The PDK used here is ASAP7 with modified .lib files: the timing, capacitance and power values were changed, while the .lef, .gds and wire RC files are unchanged. All results below are for the modified .lib, and differ from what the original PDK gives.

$ cat src/rtl/uart_tx_sched.sv
// Round-robin scheduler sharing one UART byte engine among four packet sources.
// One source owns the engine per packet; a programmable idle gap separates packets.
module uart_tx_sched #(
   parameter logic [15:0] GAP_CYCLES   = 16'd434,
   parameter logic [15:0] DONE_TIMEOUT = 16'd5000
) (
   input  logic        clk,
   input  logic        rst_n,
   input  logic [3:0]  req,
   input  logic [31:0] src_data,
   input  logic [3:0]  src_last,
   output logic [3:0]  grant,
   output logic [3:0]  byte_ack,
   output logic        tx_start,
   output logic [7:0]  tx_data,
   input  logic        tx_done,
   output logic        err
);

   typedef enum logic [1:0] {IDLE, SEND, WAIT, GAP} state_t;

   state_t      state_q, state_d;
   logic [3:0]  grant_q, grant_d;
   logic [1:0]  g_idx_q, g_idx_d;
   logic [1:0]  rr_ptr_q, rr_ptr_d;
   logic [3:0]  byte_ack_q, byte_ack_d;
   logic        tx_start_q, tx_start_d;
   logic [7:0]  tx_data_q, tx_data_d;
   logic        err_q, err_d;
   logic        last_q, last_d;
   logic [15:0] wait_cnt_q, wait_cnt_d;
   logic [15:0] gap_cnt_q, gap_cnt_d;

   logic [2:0]  pick;
   logic [7:0]  sel_data;
   logic        sel_req;
   logic        sel_last;
   logic        wait_to;
   logic        gap_end;
   logic        enter_gap;

   // Returns {found, index} of the first request at or after ptr, wrapping 3->0.
   function automatic logic [2:0] rr_pick(input logic [3:0] r, input logic [1:0] ptr);
      logic [2:0] res;
      logic [1:0] idx;
      res = 3'b000;
      for (int k = 3; k >= 0; k--) begin
         idx = ptr + 2'(k);
         if (r[idx]) res = {1'b1, idx};
      end
      return res;
   endfunction

   assign pick     = rr_pick(req, rr_ptr_q);
   assign sel_data = src_data[{g_idx_q, 3'b000} +: 8];
   assign sel_req  = req[g_idx_q];
   assign sel_last = src_last[g_idx_q];
   assign wait_to  = (wait_cnt_q == DONE_TIMEOUT - 16'd1);
   assign gap_end  = (GAP_CYCLES == 16'd0) || (gap_cnt_q == GAP_CYCLES - 16'd1);

   always_comb begin
      state_d    = state_q;
      grant_d    = grant_q;
      g_idx_d    = g_idx_q;
      rr_ptr_d   = rr_ptr_q;
      last_d     = last_q;
      tx_data_d  = tx_data_q;
      tx_start_d = 1'b0;
      byte_ack_d = 4'b0000;
      err_d      = 1'b0;
      wait_cnt_d = 16'd0;
      gap_cnt_d  = 16'd0;
      enter_gap  = 1'b0;

      case (state_q)
         IDLE: begin
            if (pick[2]) begin
               g_idx_d = pick[1:0];
               grant_d = 4'b0001 << pick[1:0];
               state_d = SEND;
            end
         end
         SEND: begin
            if (sel_req) begin
               tx_start_d = 1'b1;
               byte_ack_d = grant_q;
               tx_data_d  = sel_data;
               last_d     = sel_last;
               state_d    = WAIT;
            end else begin
               enter_gap = 1'b1;
            end
         end
         WAIT: begin
            wait_cnt_d = (wait_cnt_q == 16'hFFFF) ? wait_cnt_q : wait_cnt_q + 16'd1;
            // A done arriving together with the timeout wins; no error then.
            if (tx_done) begin
               if (last_q) enter_gap = 1'b1;
               else        state_d   = SEND;
            end else if (wait_to) begin
               err_d     = 1'b1;
               enter_gap = 1'b1;
            end
         end
         GAP: begin
            gap_cnt_d = (gap_cnt_q == 16'hFFFF) ? gap_cnt_q : gap_cnt_q + 16'd1;
            if (gap_end) begin
               gap_cnt_d = 16'd0;
               state_d   = IDLE;
            end
         end
         default: state_d = IDLE;
      endcase

      if (enter_gap) begin
         grant_d  = 4'b0000;
         rr_ptr_d = g_idx_q + 2'd1;
         state_d  = GAP;
      end
   end

   always_ff @(posedge clk or negedge rst_n) begin
      if (!rst_n) begin
         state_q    <= IDLE;
         grant_q    <= 4'b0000;
         g_idx_q    <= 2'd0;
         rr_ptr_q   <= 2'd0;
         byte_ack_q <= 4'b0000;
         tx_start_q <= 1'b0;
         tx_data_q  <= 8'h00;
         err_q      <= 1'b0;
         last_q     <= 1'b0;
         wait_cnt_q <= 16'd0;
         gap_cnt_q  <= 16'd0;
      end else begin
         state_q    <= state_d;
         grant_q    <= grant_d;
         g_idx_q    <= g_idx_d;
         rr_ptr_q   <= rr_ptr_d;
         byte_ack_q <= byte_ack_d;
         tx_start_q <= tx_start_d;
         tx_data_q  <= tx_data_d;
         err_q      <= err_d;
         last_q     <= last_d;
         wait_cnt_q <= wait_cnt_d;
         gap_cnt_q  <= gap_cnt_d;
      end
   end

   assign grant    = grant_q;
   assign byte_ack = byte_ack_q;
   assign tx_start = tx_start_q;
   assign tx_data  = tx_data_q;
   assign err      = err_q;

endmodule

$ cat config.mk
export PLATFORM = asap7
export DESIGN_NAME = uart_tx_sched
export DESIGN_NICKNAME = d
export VERILOG_FILES = /design/src/rtl/uart_tx_sched.sv
export SDC_FILE = /design/constraint.sdc
export NUM_CORES = 1
export LEC_CHECK = 0
export BUFFER_PORTS_ARGS = -buffer_cell BUFx2_ASAP7_75t_R
export CORE_UTILIZATION = 25
export CORNER = TC
export DETAILED_ROUTE_END_ITERATION = 8
export HOLD_SLACK_MARGIN = 2.0
export PLACE_DENSITY = 0.44
export SLEW_MARGIN = 20
export SYNTH_ARGS = -nofsm -noshare
export SYNTH_HDL_FRONTEND = slang
export SYNTH_SLANG_ARGS = --single-unit
export TC_NLDM_LIB_FILES = /design/modified/asap7sc7p5t_AO_RVT_TT_nldm_211120.lib /design/modified/asap7sc7p5t_INVBUF_RVT_TT_nldm_220122.lib /design/modified/asap7sc7p5t_OA_RVT_TT_nldm_211120.lib /design/modified/asap7sc7p5t_SIMPLE_RVT_TT_nldm_211120.lib /design/modified/asap7sc7p5t_SEQ_RVT_TT_nldm_220123.lib
export TNS_END_PERCENT = 5
$ cat constraint.sdc
# times in ps, capacitances in fF
create_clock -name clk -period 385 [get_ports clk]
set_input_delay 38.5 -clock clk [delete_from_list [all_inputs] [get_ports clk]]
set_output_delay 38.5 -clock clk [all_outputs]
set_load 0.5 [all_outputs]
$ cat asap7_excerpts/config.mk
# Excerpt of asap7/config.mk
# A value set with ?= is a default, which the design's own settings replace.
export DONT_USE_CELLS          = *x1p*_ASAP7* *xp*_ASAP7*
export DONT_USE_CELLS          += SDF* ICG*
export IO_PLACER_H             ?= M4
export IO_PLACER_V             ?= M5
export PLACE_DENSITY ?= 0.60
export MIN_ROUTING_LAYER       ?= M2
export MIN_CLK_ROUTING_LAYER   ?= M4
export MAX_ROUTING_LAYER       ?= M7
$ cat asap7_excerpts/tech.lef
# Excerpt of asap7/lef/asap7_tech_1x_201209.lef
LAYER M1
  TYPE ROUTING ;
  DIRECTION VERTICAL ;
  PITCH 0.036 ;
  WIDTH 0.018 ;
END M1
LAYER M2
  TYPE ROUTING ;
  DIRECTION HORIZONTAL ;
  WIDTH 0.018 ;
  PITCH 0.045 0.036 ;
END M2
LAYER M3
  TYPE ROUTING ;
  DIRECTION VERTICAL ;
  PITCH 0.036 ;
  WIDTH 0.018 ;
END M3
LAYER M4
  TYPE ROUTING ;
  DIRECTION HORIZONTAL ;
  PITCH 0.048 ;
  WIDTH 0.024 ;
END M4
LAYER M5
  TYPE ROUTING ;
  DIRECTION VERTICAL ;
  PITCH 0.048 ;
  WIDTH 0.024 ;
END M5
LAYER M6
  TYPE ROUTING ;
  DIRECTION HORIZONTAL ;
  PITCH 0.064 ;
  WIDTH 0.032 ;
END M6
LAYER M7
  TYPE ROUTING ;
  DIRECTION VERTICAL ;
  PITCH 0.064 ;
  WIDTH 0.032 ;
  TYPE ROUTING ;
  DIRECTION VERTICAL ;
END M7
# Excerpt of asap7/lef/asap7sc7p5t_28_R_1x_220121a.lef
SITE asap7sc7p5t
  CLASS CORE ;
  SIZE 0.054 BY 0.270 ;
END asap7sc7p5t
$ cat asap7_excerpts/setRC.tcl
# Excerpt of asap7/setRC.tcl
# Resistance in kohm and capacitance in fF, per um of wire. Final timing uses extracted values instead.
set_layer_rc -layer M2 -resistance 4.62311E-02 -capacitance 1.84542E-01
set_layer_rc -layer M3 -resistance 3.63251E-02 -capacitance 1.53955E-01
set_layer_rc -layer M4 -resistance 2.03083E-02 -capacitance 1.89434E-01
set_layer_rc -layer M5 -resistance 1.93005E-02 -capacitance 1.71593E-01
set_layer_rc -layer M6 -resistance 1.18619E-02 -capacitance 1.76146E-01
set_layer_rc -layer M7 -resistance 1.25311E-02 -capacitance 1.47030E-01
set_wire_rc -signal -resistance 3.23151E-02 -capacitance 1.73323E-01
set_wire_rc -clock -resistance 5.13971E-02 -capacitance 1.44549E-01
$ cat asap7_excerpts/modified/cells.lib
/* modified .lib (not the original values) */
/* Excerpt of the modified library that the flow read. Cells: for some kinds of gate, the type with
   the most instances after synthesis (run 1). It also covers part of the worst setup path after
   layout (run 1). Delay tables are given for some arcs of that path, cut to the rows and columns
   near its slews and loads. Further tables are examples, with their first few index points only.
   Units and nominal conditions, the same in each file, are given once. Other cells, attributes and
   tables are omitted. */
/* /design/modified/asap7sc7p5t_AO_RVT_TT_nldm_211120.lib (modified) */
library (asap7sc7p5t_AO_RVT_TT_nldm_211120) {
  delay_model : table_lookup;
  capacitive_load_unit (1,ff);
  leakage_power_unit : "1pW";
  time_unit : "1ps";
  voltage_unit : "1V";
  input_threshold_pct_fall : 50;
  input_threshold_pct_rise : 50;
  nom_voltage : 0.7;
  output_threshold_pct_fall : 50;
  output_threshold_pct_rise : 50;
  slew_lower_threshold_pct_fall : 10;
  slew_lower_threshold_pct_rise : 10;
  slew_upper_threshold_pct_fall : 90;
  slew_upper_threshold_pct_rise : 90;
  lu_table_template (delay_template_7x7_x1) {
    variable_1 : input_net_transition;
    variable_2 : total_output_net_capacitance;
  }
  cell (AO21x1_ASAP7_75t_R) {
    area : 0.08748;
    leakage_power () {
      value : 107.986;
    }
    pin (Y) {
      direction : output;
      function : "(A1 * A2) + (B)";
      max_capacitance : 46.08;
      timing () {
        related_pin : "A1";
        timing_sense : positive_unate;
        timing_type : combinational;
        cell_rise (delay_template_7x7_x1) {
          index_1 ("5, 10, 20");
          index_2 ("0.72, 1.44");
          values ( \
            "14.1359, 16.9105", \
            "15.0752, 17.8484", \
            "16.8006, 19.5767" \
          );
        }
      }
    }
    pin (A1) {
      direction : input;
      capacitance : 0.422579;
      rise_capacitance : 0.422579;
      fall_capacitance : 0.416084;
    }
    pin (A2) {
      direction : input;
      capacitance : 0.433215;
      rise_capacitance : 0.433215;
      fall_capacitance : 0.432904;
    }
    pin (B) {
      direction : input;
      capacitance : 0.43376;
      rise_capacitance : 0.429028;
      fall_capacitance : 0.43376;
    }
  }
}
/* /design/modified/asap7sc7p5t_INVBUF_RVT_TT_nldm_220122.lib (modified) */
library (asap7sc7p5t_INVBUF_RVT_TT_nldm_211120) {
  lu_table_template (delay_template_7x7_x1) {
    variable_1 : input_net_transition;
    variable_2 : total_output_net_capacitance;
  }
  power_lut_template (power_template_7x7_x1) {
    variable_1 : input_transition_time;
    variable_2 : total_output_net_capacitance;
  }
  cell (BUFx2_ASAP7_75t_R) {
    area : 0.0729;
    leakage_power () {
      value : 120.055;
    }
    pin (Y) {
      direction : output;
      function : "A";
      max_capacitance : 92.16;
      timing () {
        related_pin : "A";
        timing_sense : positive_unate;
        timing_type : combinational;
        cell_rise (delay_template_7x7_x1) {
          index_1 ("5, 10");
          index_2 ("1.44, 2.88");
          values ( \
            "12.3402, 14.7562", \
            "13.6355, 16.0008" \
          );
        }
      }
    }
    pin (A) {
      direction : input;
      capacitance : 0.582364;
      rise_capacitance : 0.582364;
      fall_capacitance : 0.582311;
    }
  }
  cell (INVx1_ASAP7_75t_R) {
    area : 0.04374;
    leakage_power () {
      value : 36.3227;
    }
    pin (Y) {
      direction : output;
      function : "!A";
      max_capacitance : 46.08;
      timing () {
        related_pin : "A";
        timing_sense : negative_unate;
        timing_type : combinational;
        cell_rise (delay_template_7x7_x1) {
          index_1 ("5, 10");
          index_2 ("0.72, 1.44");
          values ( \
            "4.14429, 5.90475", \
            "5.21962, 6.96954" \
          );
        }
      }
      internal_power () {
        related_pin : "A";
        rise_power (power_template_7x7_x1) {
          index_1 ("5, 10");
          index_2 ("0.72, 1.44, 2.88");
          values ( \
            "0.137381, 0.140975, 0.143404", \
            "0.131348, 0.134739, 0.135777" \
          );
        }
      }
    }
    pin (A) {
      direction : input;
      capacitance : 0.626127;
      rise_capacitance : 0.626127;
      fall_capacitance : 0.625843;
    }
  }
}
/* /design/modified/asap7sc7p5t_OA_RVT_TT_nldm_211120.lib (modified) */
library (asap7sc7p5t_OA_RVT_TT_nldm_211120) {
  lu_table_template (delay_template_7x7_x1) {
    variable_1 : input_net_transition;
    variable_2 : total_output_net_capacitance;
  }
  power_lut_template (power_template_7x7_x1) {
    variable_1 : input_transition_time;
    variable_2 : total_output_net_capacitance;
  }
  cell (OA211x2_ASAP7_75t_R) {
    area : 0.11664;
    leakage_power () {
      value : 122.003;
    }
    pin (Y) {
      direction : output;
      function : "(A1 * B * C) + (A2 * B * C)";
      max_capacitance : 92.16;
      timing () {
        related_pin : "A1";
        timing_sense : positive_unate;
        timing_type : combinational;
        cell_rise (delay_template_7x7_x1) {
          index_1 ("5, 10, 20");
          index_2 ("1.44, 2.88");
          values ( \
            "16.1505, 18.7208", \
            "17.0155, 19.589", \
            "18.9156, 21.4798" \
          );
        }
      }
      internal_power () {
        related_pin : "C";
        when : "(!A1 * A2 * B)";
        rise_power (power_template_7x7_x1) {
          index_1 ("5, 10");
          index_2 ("1.44, 2.88");
          values ( \
            "0.162381, 0.167715", \
            "0.160681, 0.166135" \
          );
        }
      }
    }
    pin (A1) {
      direction : input;
      capacitance : 0.488092;
      rise_capacitance : 0.483123;
      fall_capacitance : 0.488092;
    }
    pin (A2) {
      direction : input;
      capacitance : 0.516908;
      rise_capacitance : 0.516651;
      fall_capacitance : 0.516908;
    }
    pin (B) {
      direction : input;
      capacitance : 0.393812;
      rise_capacitance : 0.393812;
      fall_capacitance : 0.387549;
    }
    pin (C) {
      direction : input;
      capacitance : 0.404454;
      rise_capacitance : 0.404454;
      fall_capacitance : 0.395856;
    }
  }
}
/* /design/modified/asap7sc7p5t_SIMPLE_RVT_TT_nldm_211120.lib (modified) */
library (asap7sc7p5t_SIMPLE_RVT_TT_nldm_211120) {
  lu_table_template (delay_template_7x7_x1) {
    variable_1 : input_net_transition;
    variable_2 : total_output_net_capacitance;
  }
  cell (AND3x1_ASAP7_75t_R) {
    area : 0.08748;
    leakage_power () {
      value : 136.026;
    }
    pin (Y) {
      direction : output;
      function : "(A * B * C)";
      max_capacitance : 46.08;
      timing () {
        related_pin : "B";
        timing_sense : positive_unate;
        timing_type : combinational;
        cell_rise (delay_template_7x7_x1) {
          index_1 ("10, 20, 40");
          index_2 ("0.72, 1.44");
          values ( \
            "23.6181, 27.2824", \
            "25.8347, 29.478", \
            "29.6507, 33.4189" \
          );
        }
      }
    }
    pin (A) {
      direction : input;
      capacitance : 0.442316;
      rise_capacitance : 0.441827;
      fall_capacitance : 0.442316;
    }
    pin (B) {
      direction : input;
      capacitance : 0.414761;
      rise_capacitance : 0.414761;
      fall_capacitance : 0.405826;
    }
    pin (C) {
      direction : input;
      capacitance : 0.414217;
      rise_capacitance : 0.414217;
      fall_capacitance : 0.404458;
    }
  }
  cell (NAND2x1_ASAP7_75t_R) {
    area : 0.08748;
    leakage_power () {
      value : 73.9008;
    }
    pin (Y) {
      direction : output;
      function : "(!A) + (!B)";
      max_capacitance : 46.08;
      timing () {
        related_pin : "A";
        timing_sense : negative_unate;
        timing_type : combinational;
        cell_rise (delay_template_7x7_x1) {
          index_1 ("5, 10");
          index_2 ("0.72, 1.44");
          values ( \
            "10.9997, 14.1418", \
            "12.818, 16.0632" \
          );
        }
      }
    }
    pin (A) {
      direction : input;
      capacitance : 0.910968;
      rise_capacitance : 0.910968;
      fall_capacitance : 0.877653;
    }
    pin (B) {
      direction : input;
      capacitance : 0.911105;
      rise_capacitance : 0.909736;
      fall_capacitance : 0.911105;
    }
  }
  cell (NOR2x1_ASAP7_75t_R) {
    area : 0.08748;
    leakage_power () {
      value : 91.9103;
    }
    pin (Y) {
      direction : output;
      function : "(!A * !B)";
      max_capacitance : 46.08;
      timing () {
        related_pin : "A";
        timing_sense : negative_unate;
        timing_type : combinational;
        cell_rise (delay_template_7x7_x1) {
          index_1 ("20, 40, 80");
          index_2 ("5.76, 11.52");
          values ( \
            "38.0674, 63.4408", \
            "44.1882, 69.6214", \
            "54.6437, 81.7315" \
          );
        }
      }
    }
    pin (A) {
      direction : input;
      capacitance : 0.761034;
      rise_capacitance : 0.732445;
      fall_capacitance : 0.761034;
    }
    pin (B) {
      direction : input;
      capacitance : 0.773057;
      rise_capacitance : 0.773057;
      fall_capacitance : 0.77118;
    }
  }
  cell (OR3x1_ASAP7_75t_R) {
    area : 0.08748;
    leakage_power () {
      value : 80.0171;
    }
    pin (Y) {
      direction : output;
      function : "(A) + (B) + (C)";
      max_capacitance : 46.08;
    }
    pin (A) {
      direction : input;
      capacitance : 0.437717;
      rise_capacitance : 0.437717;
      fall_capacitance : 0.436165;
    }
    pin (B) {
      direction : input;
      capacitance : 0.409266;
      rise_capacitance : 0.40089;
      fall_capacitance : 0.409266;
    }
    pin (C) {
      direction : input;
      capacitance : 0.409478;
      rise_capacitance : 0.40032;
      fall_capacitance : 0.409478;
    }
  }
  cell (OR4x1_ASAP7_75t_R) {
    area : 0.10206;
    pin (Y) {
      direction : output;
      function : "(A) + (B) + (C) + (D)";
      max_capacitance : 46.08;
      timing () {
        related_pin : "D";
        timing_sense : positive_unate;
        timing_type : combinational;
        cell_rise (delay_template_7x7_x1) {
          index_1 ("40, 80, 160");
          index_2 ("0.72, 1.44");
          values ( \
            "27.0771, 30.5526", \
            "34.1616, 37.7009", \
            "43.4168, 47.1287" \
          );
        }
      }
    }
    pin (A) {
      direction : input;
      capacitance : 0.441169;
      rise_capacitance : 0.441169;
      fall_capacitance : 0.438449;
    }
    pin (B) {
      direction : input;
      capacitance : 0.408373;
      rise_capacitance : 0.400395;
      fall_capacitance : 0.408373;
    }
    pin (C) {
      direction : input;
      capacitance : 0.405355;
      rise_capacitance : 0.397401;
      fall_capacitance : 0.405355;
    }
    pin (D) {
      direction : input;
      capacitance : 0.419752;
      rise_capacitance : 0.410546;
      fall_capacitance : 0.419752;
    }
  }
  cell (OR5x1_ASAP7_75t_R) {
    area : 0.11664;
    pin (Y) {
      direction : output;
      function : "(A) + (B) + (C) + (D) + (E)";
      max_capacitance : 46.08;
      timing () {
        related_pin : "D";
        timing_sense : positive_unate;
        timing_type : combinational;
        cell_fall (delay_template_7x7_x1) {
          index_1 ("10, 20, 40, 80");
          index_2 ("1.44, 2.88, 5.76");
          values ( \
            "55.4066, 63.3859, 76.4493", \
            "57.6099, 65.6167, 78.6605", \
            "61.5286, 69.5119, 82.5573", \
            "67.6623, 75.8307, 89.0218" \
          );
        }
      }
    }
    pin (A) {
      direction : input;
      capacitance : 0.382329;
      rise_capacitance : 0.382329;
      fall_capacitance : 0.38132;
    }
    pin (B) {
      direction : input;
      capacitance : 0.347554;
      rise_capacitance : 0.339035;
      fall_capacitance : 0.347554;
    }
    pin (C) {
      direction : input;
      capacitance : 0.346324;
      rise_capacitance : 0.337562;
      fall_capacitance : 0.346324;
    }
    pin (D) {
      direction : input;
      capacitance : 0.346791;
      rise_capacitance : 0.33821;
      fall_capacitance : 0.346791;
    }
    pin (E) {
      direction : input;
      capacitance : 0.374399;
      rise_capacitance : 0.365197;
      fall_capacitance : 0.374399;
    }
  }
  cell (TIEHIx1_ASAP7_75t_R) {
    area : 0.04374;
    leakage_power () {
      value : 1.04343;
    }
    pin (H) {
      direction : output;
      function : "1";
    }
  }
  cell (XOR2x2_ASAP7_75t_R) {
    area : 0.16038;
    leakage_power () {
      value : 193.829;
    }
    pin (Y) {
      direction : output;
      function : "(A * !B) + (!A * B)";
      max_capacitance : 92.16;
      timing () {
        related_pin : "A";
        timing_sense : positive_unate;
        timing_type : combinational;
        when : "!B";
        cell_rise (delay_template_7x7_x1) {
          index_1 ("5, 10, 20");
          index_2 ("1.44, 2.88");
          values ( \
            "20.8296, 24.3622", \
            "21.9204, 25.4506", \
            "23.9429, 27.4567" \
          );
        }
      }
    }
    pin (A) {
      direction : input;
      capacitance : 1.00371;
      rise_capacitance : 0.91467;
      fall_capacitance : 1.00371;
    }
    pin (B) {
      direction : input;
      capacitance : 1.05951;
      rise_capacitance : 1.05951;
      fall_capacitance : 1.05113;
    }
  }
}
/* /design/modified/asap7sc7p5t_SEQ_RVT_TT_nldm_220123.lib (modified) */
library (asap7sc7p5t_SEQ_RVT_TT_nldm_220123) {
  lu_table_template (delay_template_7x7) {
    variable_1 : input_net_transition;
    variable_2 : total_output_net_capacitance;
  }
  power_lut_template (passive_power_template_7x1) {
    variable_1 : input_transition_time;
  }
  cell (DFFASRHQNx1_ASAP7_75t_R) {
    area : 0.37908;
    leakage_power () {
      value : 199.103;
    }
    pin (QN) {
      direction : output;
      function : "IQN";
      max_capacitance : 46.08;
      timing () {
        related_pin : "CLK";
        timing_sense : non_unate;
        timing_type : rising_edge;
        cell_fall (delay_template_7x7) {
          index_1 ("10, 20");
          index_2 ("1.44, 2.88, 5.76");
          values ( \
            "41.302, 47.5723, 56.8384", \
            "43.6197, 49.8913, 59.159" \
          );
        }
      }
    }
    pin (CLK) {
      direction : input;
      capacitance : 0.50456;
      rise_capacitance : 0.50456;
      fall_capacitance : 0.502595;
      internal_power () {
        when : "(!D * !RESETN * !SETN * !QN)";
        rise_power (passive_power_template_7x1) {
          index_1 ("5, 10");
          values ( \
            "0.19759, 0.19544" \
          );
        }
      }
    }
    pin (D) {
      direction : input;
      capacitance : 0.61223;
      rise_capacitance : 0.61223;
      fall_capacitance : 0.609043;
    }
    pin (RESETN) {
      direction : input;
      capacitance : 0.806371;
      rise_capacitance : 0.806371;
      fall_capacitance : 0.803683;
    }
    pin (SETN) {
      direction : input;
      capacitance : 1.1766;
      rise_capacitance : 1.17419;
      fall_capacitance : 1.1766;
    }
    ff (IQN,IQNN) {
      clear : "!SETN";
      clocked_on : "CLK";
      next_state : "!D";
      preset : "!RESETN";
    }
  }
}
(results with the modified .lib)
# Cells and area after synthesis (run 1), for the excerpt's cell types
[synth_cell_usage]
columns = ["cell", "count", "total_area_um2"]
rows = [
  ["DFFASRHQNx1", 57, 21.608],
  ["INVx1", 57, 2.493],
  ["OA211x2", 31, 3.616],
  ["BUFx2", 31, 2.260],
  ["OR3x1", 28, 2.449],
  ["NAND2x1", 26, 2.274],
  ["AND3x1", 17, 1.487],
  ["NOR2x1", 14, 1.225],
  ["OR4x1", 12, 1.225],
  ["AO21x1", 10, 0.875],
  ["XOR2x2", 5, 0.802],
  ["OR5x1", 2, 0.233],
  ["TIEHIx1", 1, 0.044],
  ["other types (17)", 86, 9.929],
  ["all cells", 377, 50.520],
]

# Slew, load and delay along the final worst setup path (run 1)
# With extracted wires. A load is pins plus wire; the timer also models wire resistance, so a delay can differ from the table's value at that load.
[layout_launch]
path_type = "register to register"
launch_clk_at_ps = 44.2
[layout_arcs]
columns = ["cell", "arc", "edge_in_out", "input_wire_delay_ps", "input_transition_ps", "load_cap_fF", "cell_delay_ps"]
rows = [
  ["DFFASRHQNx1", "CLK->QN", "rise->fall", 0.0, 15.3, 4.26, 53.1],
  ["OR5x1", "D->Y", "fall->fall", 0.3, 33.9, 3.91, 72.7],
  ["OR5x1", "D->Y", "fall->fall", 0.5, 44.3, 4.42, 77.0],
  ["NOR2x1", "A->Y", "fall->rise", 0.2, 48.3, 6.70, 50.3],
  ["OR4x1", "D->Y", "rise->rise", 0.6, 77.5, 0.46, 32.4],
  ["AND3x1", "B->Y", "rise->rise", 0.0, 10.3, 0.72, 23.7],
]
[layout_capture]
t_arrival_ps = 355.1
t_required_ps = 415.9
path_slack_ps = 60.8

(results with the modified .lib)
==> results.txt, run 1 <==
Worst-Skew Late Latency: 45 ps
Fillers: 936
IO buf count: 60
FP Rows: 52
Switching part of the total: 0.4193
Slew @ Worst Pin: 207.7 ps
M2 WL: 420 um
Avg Vias per Cell: 6.098
Clock sink count: 57
Outcome: finished, final reports clean
Core footprint: 198.6 um^2
Proportion of power drawn by combinational gates: 0.436
Share of post-route cells with drive strength above 1: 0.3104
Post-route cell area: 60.33 um^2
Hold crit path type: in -> reg
Power Internal: 345.6 uW
M3 routed WL: 475 um
Commonest non-fill, non-tap cell in the layout: BUFx2
Drt total wl: 1.011 mm
Post-route ant nets: 0
GR Layer Usage M4: 0.02017
Post-CTS Resized: 0
Clock root cell: BUFx4
Clock Pin Slew Worst Setup and Hold Paths: 16 ps
Clock skew: 3.221 ps
Remaining Overflow, GRT: 0
Worst endpoint required time: 416 ps
Starting Density: 0.2543
First-pass GRT wire length: 1.676 mm
Synthesized area per cell: 0.1340 um^2
Net Switching: 249.5 uW
Count of final hold-check violations: 0
Critical Path Sink Type: flip-flop
Gpl congestion: 0.5417
Clk buf depth: 2
Pre-Repair DR Iteration Count: 2
Setup repair bufs after CTS: 0
Global-route track usage on M3: 0.09377
# nets final: 518
Leading cell types by total area after synthesis: DFFASRHQNx1 (43%), OA211x2 (7.2%), OAI21x1 (6.0%)
DR vias: 3,561
Total Power Consumption: 595.1 uW
Synth top area share: 0.4277
Number of max-cap violations: 0
Gr usage total: 0.04989
Leakage: 34.35 nW
Number of remaining DRC errors: 0
Pins Over Slew Limit: 0
Yosys top cell by area: DFFASRHQNx1
Iteration-0 DRC count of the detailed router: 50
WHS: 22.93 ps
Inst Count DP: 568
Mapped Area: 50.52 um^2
Worst setup path class: reg -> reg
Post-DR wirelength/cell: 1.731 um
H-tree depth: 3
Crit path max fanout: 10
R2r setup slk: 61 ps
Yosys warns: 1
Fmax: 3084 MHz
Min-delay src: req[1]
Largest net degree at the start of global routing: 58
Chip height: 16.22 um
GR Layer Usage M2: 0.1071
WP data arrival: 355 ps
Slew headroom: 0.3509
GRT busiest layer: M2
Vias in the first global route: 3,605
Setup TNS: 0 ps
Register area share after synthesis: 0.4277
Cell count after synthesis: 377
RSZ-0062 raised after global routing: false
Most frequent cells in the layout: BUFx2 (61), INVx1 (57), DFFASRHQNx1 (57), TIEHIx1 (57), OA211x2 (31)
Sequential power share: 0.284
CP Launch Type: flip-flop
Period minus WS final: 324.2 ps
Diode count: 0
Dpl cell area: 58.29 um^2
WL M4: 52 um
Synth cell types: 30
Hpwl dp: 730.5 um
CTS tree: built
Final Cycle Share: 0.8421
Hold buffers post-CTS: 0
Fin cells: 584
Max VDD drop: 0.002251 V
PwrDens: 9864 mW/mm^2
CP startpoint: wait_cnt_q[3]
Setup Viol. Count Final: 0
Die area: 262.9 um^2
RR Startpoint: wait_cnt_q[3]
Die width: 16.22 um
Num CTS Buffers: 9
Post-synthesis sequential element count: 57
Clock Power Share: 0.279
I/O pins: 61
Synth-to-layout area growth: 19.42%
cell usage after synthesis, drive strengths merged:
library cell,instances
NAND2,26
OR5,2
OA31,1
INV,57
AOI221,1
OR4,12
AND2,9
BUF,33
OA211,31
AO22,1
AOI211,1
XNOR2,4
OR3,28
OAI22,1
AND4,5
AOI21,7
OR2,12
OAI21,26
NOR2,14
TIEHI,1
XOR2,5
AO21,10
NOR3,5
AND3,17
AO221,1
AOI22,1
DFFASRHQN,57
AND5,2
OA21,7
critical path: stages, from the launching register on:
cell         delay, ps
DFFASRHQNx1         53
OR5x1               73
OR5x1               77
NOR2x1              50
OR4x1               32
AND3x1              24
flip-flops by register name (all words and copies together) (netlist names):
register / cells
grant: 4
state_q: 2
byte_ack: 4
err: 1
last_q: 1
tx_start: 1
tx_data: 8
gap_cnt_q: 16
rr_ptr_q: 2
wait_cnt_q: 16
g_idx_q: 2
final timing paths:
path                                   to  cells past startpoint
max in group asynchronous   wait_cnt_q[5]                      1
hold reg to reg                tx_data[7]                      1
hold / removal                 g_idx_q[1]                      4
setup reg to reg           wait_cnt_q[13]                      5
min in group asynchronous     byte_ack[0]                      1
setup / recovery           wait_cnt_q[13]                      5
power groups by stage:
stage	Combinational, mW	Sequential, mW	Clock [mW]
floorplan	0.225	0.163	0
global placement	0.262	0.172	0
detailed placement	0.265	0.172	0
CTS	0.265	0.170	0.171
global route	0.279	0.173	0.178
finish	0.260	0.169	0.166
routing by layer:
metal	share of wire	up-vias
M7	0	-
M6	0	0
M5	0.061	0
M4	0.051	54
M3	0.47	117
M2	0.42	1984
M1	-	1406
kinds of logic (layout without fill, tap and decap cells):
group,after synthesis,count (layout),synth area share
simple gates,132,132,0.2430
compound gates,88,88,0.2023
other cells,1,57,0.0008658
xor+xnor,9,9,0.02857
buf+inv,90,137,0.09755
flops,57,57,0.4277
stage by stage:
| stage | util | setup WS (ps) |
|---|---|---|
| 2_1_floorplan | - | 83.96 |
| 3_3_place_gp | 0.2935 | 67.76 |
| 3_5_place_dp | 0.2935 | 61.14 |
| 4_1_cts | 0.3037 | 60.16 |
| 5_1_grt | 0.3037 | 48.23 |
| 6_report | 0.3037 | 60.79 |
area by class of cell:
type | instances | area [um^2] | share of cell area
inverter | 57 | 2.493 | 0.04132
multi-input combinational | 229 | 23.94 | 0.3968
timing repair buffer | 64 | 4.724 | 0.07830
tap | 104 | 3.033 | 0.05027
sequential | 57 | 21.61 | 0.3581
clock buffer | 14 | 1.866 | 0.03093
tie | 57 | 2.493 | 0.04132
clock inverter | 2 | 0.1750 | 0.002900
(Power assumes the default switching activity.)
==> run 2, diff against run 1 <==
PLACE_DENSITY = 0.46   (was 0.44)
clock period = 260 ps   (was 385 ps; I/O delays follow)
(results with the modified .lib)
==> results.txt, run 2 (synthesis results as in run 1) <==
Worst setup path class: reg -> reg
Starting Density: 0.2543 (unchanged)
PwrDens: 13,730 mW/mm^2 (+39%)
Worst-Skew Late Latency: 44 ps (about the same)
Crit path max fanout: 5 (-5)
Chip height: 16.22 um (unchanged)
Count of final hold-check violations: 0 (unchanged)
Diode count: 0 (unchanged)
Remaining Overflow, GRT: 0 (unchanged)
Core footprint: 198.6 um^2 (unchanged)
Max VDD drop: 0.004217 V (+87%)
Share of post-route cells with drive strength above 1: 0.3484 (+0.03801)
CP Launch Type: flip-flop
Die area: 262.9 um^2 (unchanged)
Slew @ Worst Pin: 91.74 ps (-116.0 ps)
Setup TNS: 0 ps (unchanged)
Avg Vias per Cell: 5.993 (-1.7%)
Clock skew: 2.900 ps (-0.3202 ps)
Register area: 21.61 um^2 (unchanged)
Fillers: 972 (+3.8%)
Hold crit path type: in -> async
Post-DR wirelength/cell: 1.632 um (-5.7%)
Pins Over Slew Limit: 0 (unchanged)
Critical Path Sink Type: flip-flop
Fmax: 3871 MHz (+25%)
H-tree depth: 3 (unchanged)
Vias in the first global route: 3,629 (+0.67%)
Num CTS Buffers: 9 (unchanged)
FP Rows: 52 (unchanged)
Drt total wl: 999 um (-1.2%)
Gr usage total: 0.04952 (-0.0003693)
WP data arrival: 297 ps (-58 ps)
Slew headroom: 0.7133 (+0.3624)
Clock sink count: 57 (unchanged)
Final Cycle Share: 0.9936 (+0.1515)
Multi-input logic area: 23.94 um^2 (unchanged)
IO buf count: 60 (unchanged)
Gpl congestion: 0.5489 (+1.3%)
RSZ-0062 raised after global routing: true
First-pass GRT wire length: 1.676 mm (unchanged)
Clk buf depth: 2 (unchanged)
I/O pins: 61 (unchanged)
Post-route ant nets: 0 (unchanged)
Clock root cell: BUFx4
Leakage: 38.79 nW (+13%)
Die width: 16.22 um (unchanged)
Setup Viol. Count Final: 0 (unchanged)
DR vias: 3,668 (+3.0%)
Worst endpoint required time: 299 ps (-117 ps)
Post-CTS Resized: 0 (unchanged)
Total Power Consumption: 859.3 uW (+44%)
Clock Pin Slew Worst Setup and Hold Paths: 15 ps (about the same)
Hpwl dp: 757.5 um (+3.7%)
Outcome: finished, final reports clean
Period minus WS final: 258.3 ps (-65.86 ps)
Pre-Repair DR Iteration Count: 4 (+2)
Number of max-cap violations: 0 (unchanged)
Most frequent cells in the layout: BUFx2 (61), INVx1 (57), DFFASRHQNx1 (57), TIEHIx1 (57), BUFx3 (32)
Commonest non-fill, non-tap cell in the layout: BUFx2
Number of remaining DRC errors: 0 (unchanged)
Fin util: 0.3150 (+0.01130)
Iteration-0 DRC count of the detailed router: 33 (-34%)
Synth-to-layout area growth: 23.87%
CTS tree: built
Largest net degree at the start of global routing: 58 (unchanged)
# nets final: 548 (+5.8%)
run 2: changes by cell type in the layout (fill, tap and decap cells not counted):
cell | previous run | this run
BUFx16f | 1 | 0
BUFx3 | 4 | 32
BUFx6f | 0 | 1
INVx3 | 1 | 2
INVx5 | 1 | 0
run 2: per-layer routing:
| layer | part of all wire | routed length (um) | vias to the layer above | GRT usage |
|---|---|---|---|---|
| M3 | 0.50 | 501 | 144 | 0.1004 |
| M5 | 0.042 | 42 | 0 | 0.01939 |
| M1 | - | - | 1464 | - |
| M2 | 0.39 | 385 | 2010 | 0.1022 |
| M4 | 0.069 | 69 | 50 | 0.02002 |
| M7 | 0 | 0 | - | 0 |
| M6 | 0 | 0 | 0 | 0 |
run 2: path summary, 6_finish.rpt:
check | start | end | slack [ps] | cells past startpoint
min in group clk | req[1] | g_idx_q[1] | 11 | 4
min reg2reg | tx_data[4] | tx_data[4] | 37 | 1
max | wait_cnt_q[4] | wait_cnt_q[14] | 2 | 6
max reg2reg | wait_cnt_q[4] | wait_cnt_q[14] | 2 | 6
max in group asynchronous | rst_n | wait_cnt_q[5] | 218 | 3
min | rst_n | byte_ack[1] | 9 | 3
run 2: final cells by class:
type                            count  area share
Clock inverter                      2    0.002330
Timing Repair Buffer               94      0.1181
Tap cell                          104     0.04846
Inverter                           57     0.03984
Clock buffer                       12     0.02353
Multi-Input combinational cell    229      0.3826
Tie cell                           57     0.03984
Sequential cell                    57      0.3453
run 2: timing repair:
action / 4_1_cts / 5_1_grt
endpoints found under the setup margin: 1 / 5
hold buffers: 1 / 0
endpoints found under the hold margin: 4 / 0
pin swaps: 2 / 5
setup buffers: 1 / 1
cloned: 0 / 0
run 2: critical path, stage by stage (launching register included):
cell and delay, ps:
DFFASRHQNx1 41, OR5x1 57, OR5x1 53, BUFx3 17, OR3x1 35, OR3x1 33
AND3x1 16
run 2: power breakdown:
part | internal [mW] | switching [mW] | leakage, nW
Clock | 0.107 | 0.0973 | 1.74
Combinational | 0.198 | 0.213 | 31.1
Sequential | 0.194 | 0.0503 | 5.94
run 2: metrics by stage:
stage                     hold WS, ps  instances  setup WS [ps]  area (um^2)
after detailed placement        37.49        595        -0.2092        60.71
after CTS                       10.13        611        0.05818        62.49
after global routing            9.741        612         -5.592        62.58
after global placement          37.41        595          1.459        60.71
after floorplan                 11.40        433         -39.20        52.97
final                           9.085        612          1.656        62.58
==> run 3, diff against run 2 <==
REMOVE_ABC_BUFFERS = 1   (was not set)
(results with the modified .lib)
==> results.txt, run 3 (synthesis results as in run 1) <==
Outcome: complete, but fails checks
Failing checks: setup timing
# nets final: 553 (+0.91%)
DR vias: 3,716 (+1.3%)
Clock root cell: BUFx4
Slew @ Worst Pin: 107.0 ps (+15.29 ps)
Setup TNS: -3.150 ps (-3.150 ps)
Die area: 262.9 um^2 (unchanged)
Commonest non-fill, non-tap cell in the layout: BUFx2
Clock skew: 3.452 ps (+0.5520 ps)
CTS tree: built
M2 WL: 414 um (+7.5%)
Drt total wl: 1.021 mm (+2.2%)
FP Rows: 52 (unchanged)
Post-route cell area: 63.34 um^2 (+1.2%)
CP cell instances: OR5x1 > OR5x1 > BUFx3 > OR3x1 > OR3x1 > AND3x1
RSZ-0062 raised after global routing: true
Count of final hold-check violations: 0 (unchanged)
WHS: 10.30 ps (+1.215 ps)
Worst-Skew Late Latency: 45 ps (about the same)
Worst endpoint required time: 300 ps (about the same)
Crit path max fanout: 6 (+1)
Diode count: 0 (unchanged)
Dpl cell area: 61.06 um^2 (+0.58%)
Iteration-0 DRC count of the detailed router: 84 (+150%)
Largest net degree at the start of global routing: 37 (-36%)
Most frequent cells in the layout: BUFx2 (62), INVx1 (57), DFFASRHQNx1 (57), TIEHIx1 (57), BUFx3 (36)
RR Startpoint: wait_cnt_q[4]
Vias in the first global route: 3,661 (+0.88%)
CP Launch Type: flip-flop
Fmax: 3822 MHz (-1.3%)
Post-DR wirelength/cell: 1.652 um (+1.2%)
Clock sink count: 57 (unchanged)
CP startpoint: wait_cnt_q[4]
Remaining Overflow, GRT: 0 (unchanged)
Die width: 16.22 um (unchanged)
Slew headroom: 0.6655 (-0.04777)
PwrDens: 13,820 mW/mm^2 (+0.62%)
Setup slack after layout: -1.662 ps (-3.319 ps)
Share of post-route cells with drive strength above 1: 0.3560 (+0.007606)
H-tree depth: 3 (unchanged)
Period minus WS final: 261.7 ps (+3.319 ps)
Avg Vias per Cell: 6.013 (+0.33%)
Buf/Inv on CP: 1 (unchanged)
Critical path's slowest cell: OR5x1
Final Cycle Share: 1.006 (+0.01276)
Pins Over Slew Limit: 0 (unchanged)
Clock Pin Slew Worst Setup and Hold Paths: 15 ps (about the same)
Pre-Repair DR Iteration Count: 3 (-1)
Cell family with most CP delay: simple AND/OR/NAND/NOR gates
Leakage: 40.43 nW (+4.2%)
Setup Viol. Count Final: 2 (+2)
Critical Path Sink Type: flip-flop
Starting Density: 0.2543 (unchanged)
Crit path largest cell delay: 58 ps (about the same)
Hpwl dp: 785 um (+3.6%)
Core footprint: 198.6 um^2 (unchanged)
Fillers: 946 (-2.7%)
Max VDD drop: 0.003530 V (-16%)
Number of remaining DRC errors: 0 (unchanged)
Post-route ant nets: 0 (unchanged)
WP data arrival: 301 ps (+4 ps)
Synth-to-layout area growth: 25.37%
Clk buf depth: 2 (unchanged)
M3 routed WL: 500 um (-0.20%)
Chip height: 16.22 um (unchanged)
IO buf count: 60 (unchanged)
Worst setup path class: reg -> reg
First-pass GRT wire length: 1.686 mm (+0.60%)
Number of max-cap violations: 0 (unchanged)
Pre-CTS setup slack: -9.986 ps (-9.777 ps)
WL M4: 64 um (-7.2%)
Gr usage total: 0.04930 (-0.0002192)
Gpl congestion: 0.5373 (-2.1%)
I/O pins: 61 (unchanged)
Hold crit path type: in -> async
Fin util: 0.3188 (+0.003817)
Num CTS Buffers: 9 (unchanged)
run 3: cell count changes in the layout (fill, tap and decap cells not counted):
cell    change
AND2x2      -1
AND2x4      +1
BUFx10      +1
BUFx2       +1
BUFx3       +4
BUFx6f      +1
INVx3       -1
run 3: repair_timing:
action	4_1_cts	5_1_grt
hold buffers	0	1
hold endpoints to repair	0	6
setup buffers	3	0
pin swaps	4	4
resized for setup	1	1
setup endpoints to repair	4	6
run 3: final cells by class:
class	count	area (um^2)	share of cell area
clock inverters	1	0.07290	0.001151
flip-flops and latches	57	21.61	0.3412
clock buffers	14	1.750	0.02762
multi-input cells	229	24.00	0.3789
tie cells	57	2.493	0.03936
well taps	104	3.033	0.04788
inverters	57	2.493	0.03936
repair buffers	99	7.888	0.1245
run 3: routing by layer:
metal | track usage | share of wire
M7 | 0 | 0
M5 | 0.01474 | 0.041
M4 | 0.02181 | 0.063
M3 | 0.09721 | 0.49
M2 | 0.1075 | 0.41
M6 | 0 | 0
run 3: worst paths after layout:
kind / end / slack (ps) / cells past startpoint
worst max-delay path: wait_cnt_q[14] / -2 / 6
worst min-delay path: gap_cnt_q[1] / 10 / 2
worst max register to register: wait_cnt_q[14] / -2 / 6
worst min register to register: tx_data[1] / 37 / 1
max in group asynchronous: last_q / 186 / 3
min in group clk: g_idx_q[1] / 11 / 4
run 3: metrics by stage:
step / instances / power [mW]
5_1_grt: 618 / 0.9239
3_5_place_dp: 599 / 0.6592
3_3_place_gp: 599 / 0.6572
4_1_cts: 617 / 0.8867
2_1_floorplan: 400 / 0.5391
6_report: 618 / 0.8750
run 3: report_power, final:
part / internal [mW] / total (mW) / switching [mW] / leakage (nW)
Combinational: 0.195 / 0.406 / 0.211 / 32.5
Clock: 0.124 / 0.224 / 0.100 / 2.02
Sequential: 0.194 / 0.245 / 0.0512 / 5.94
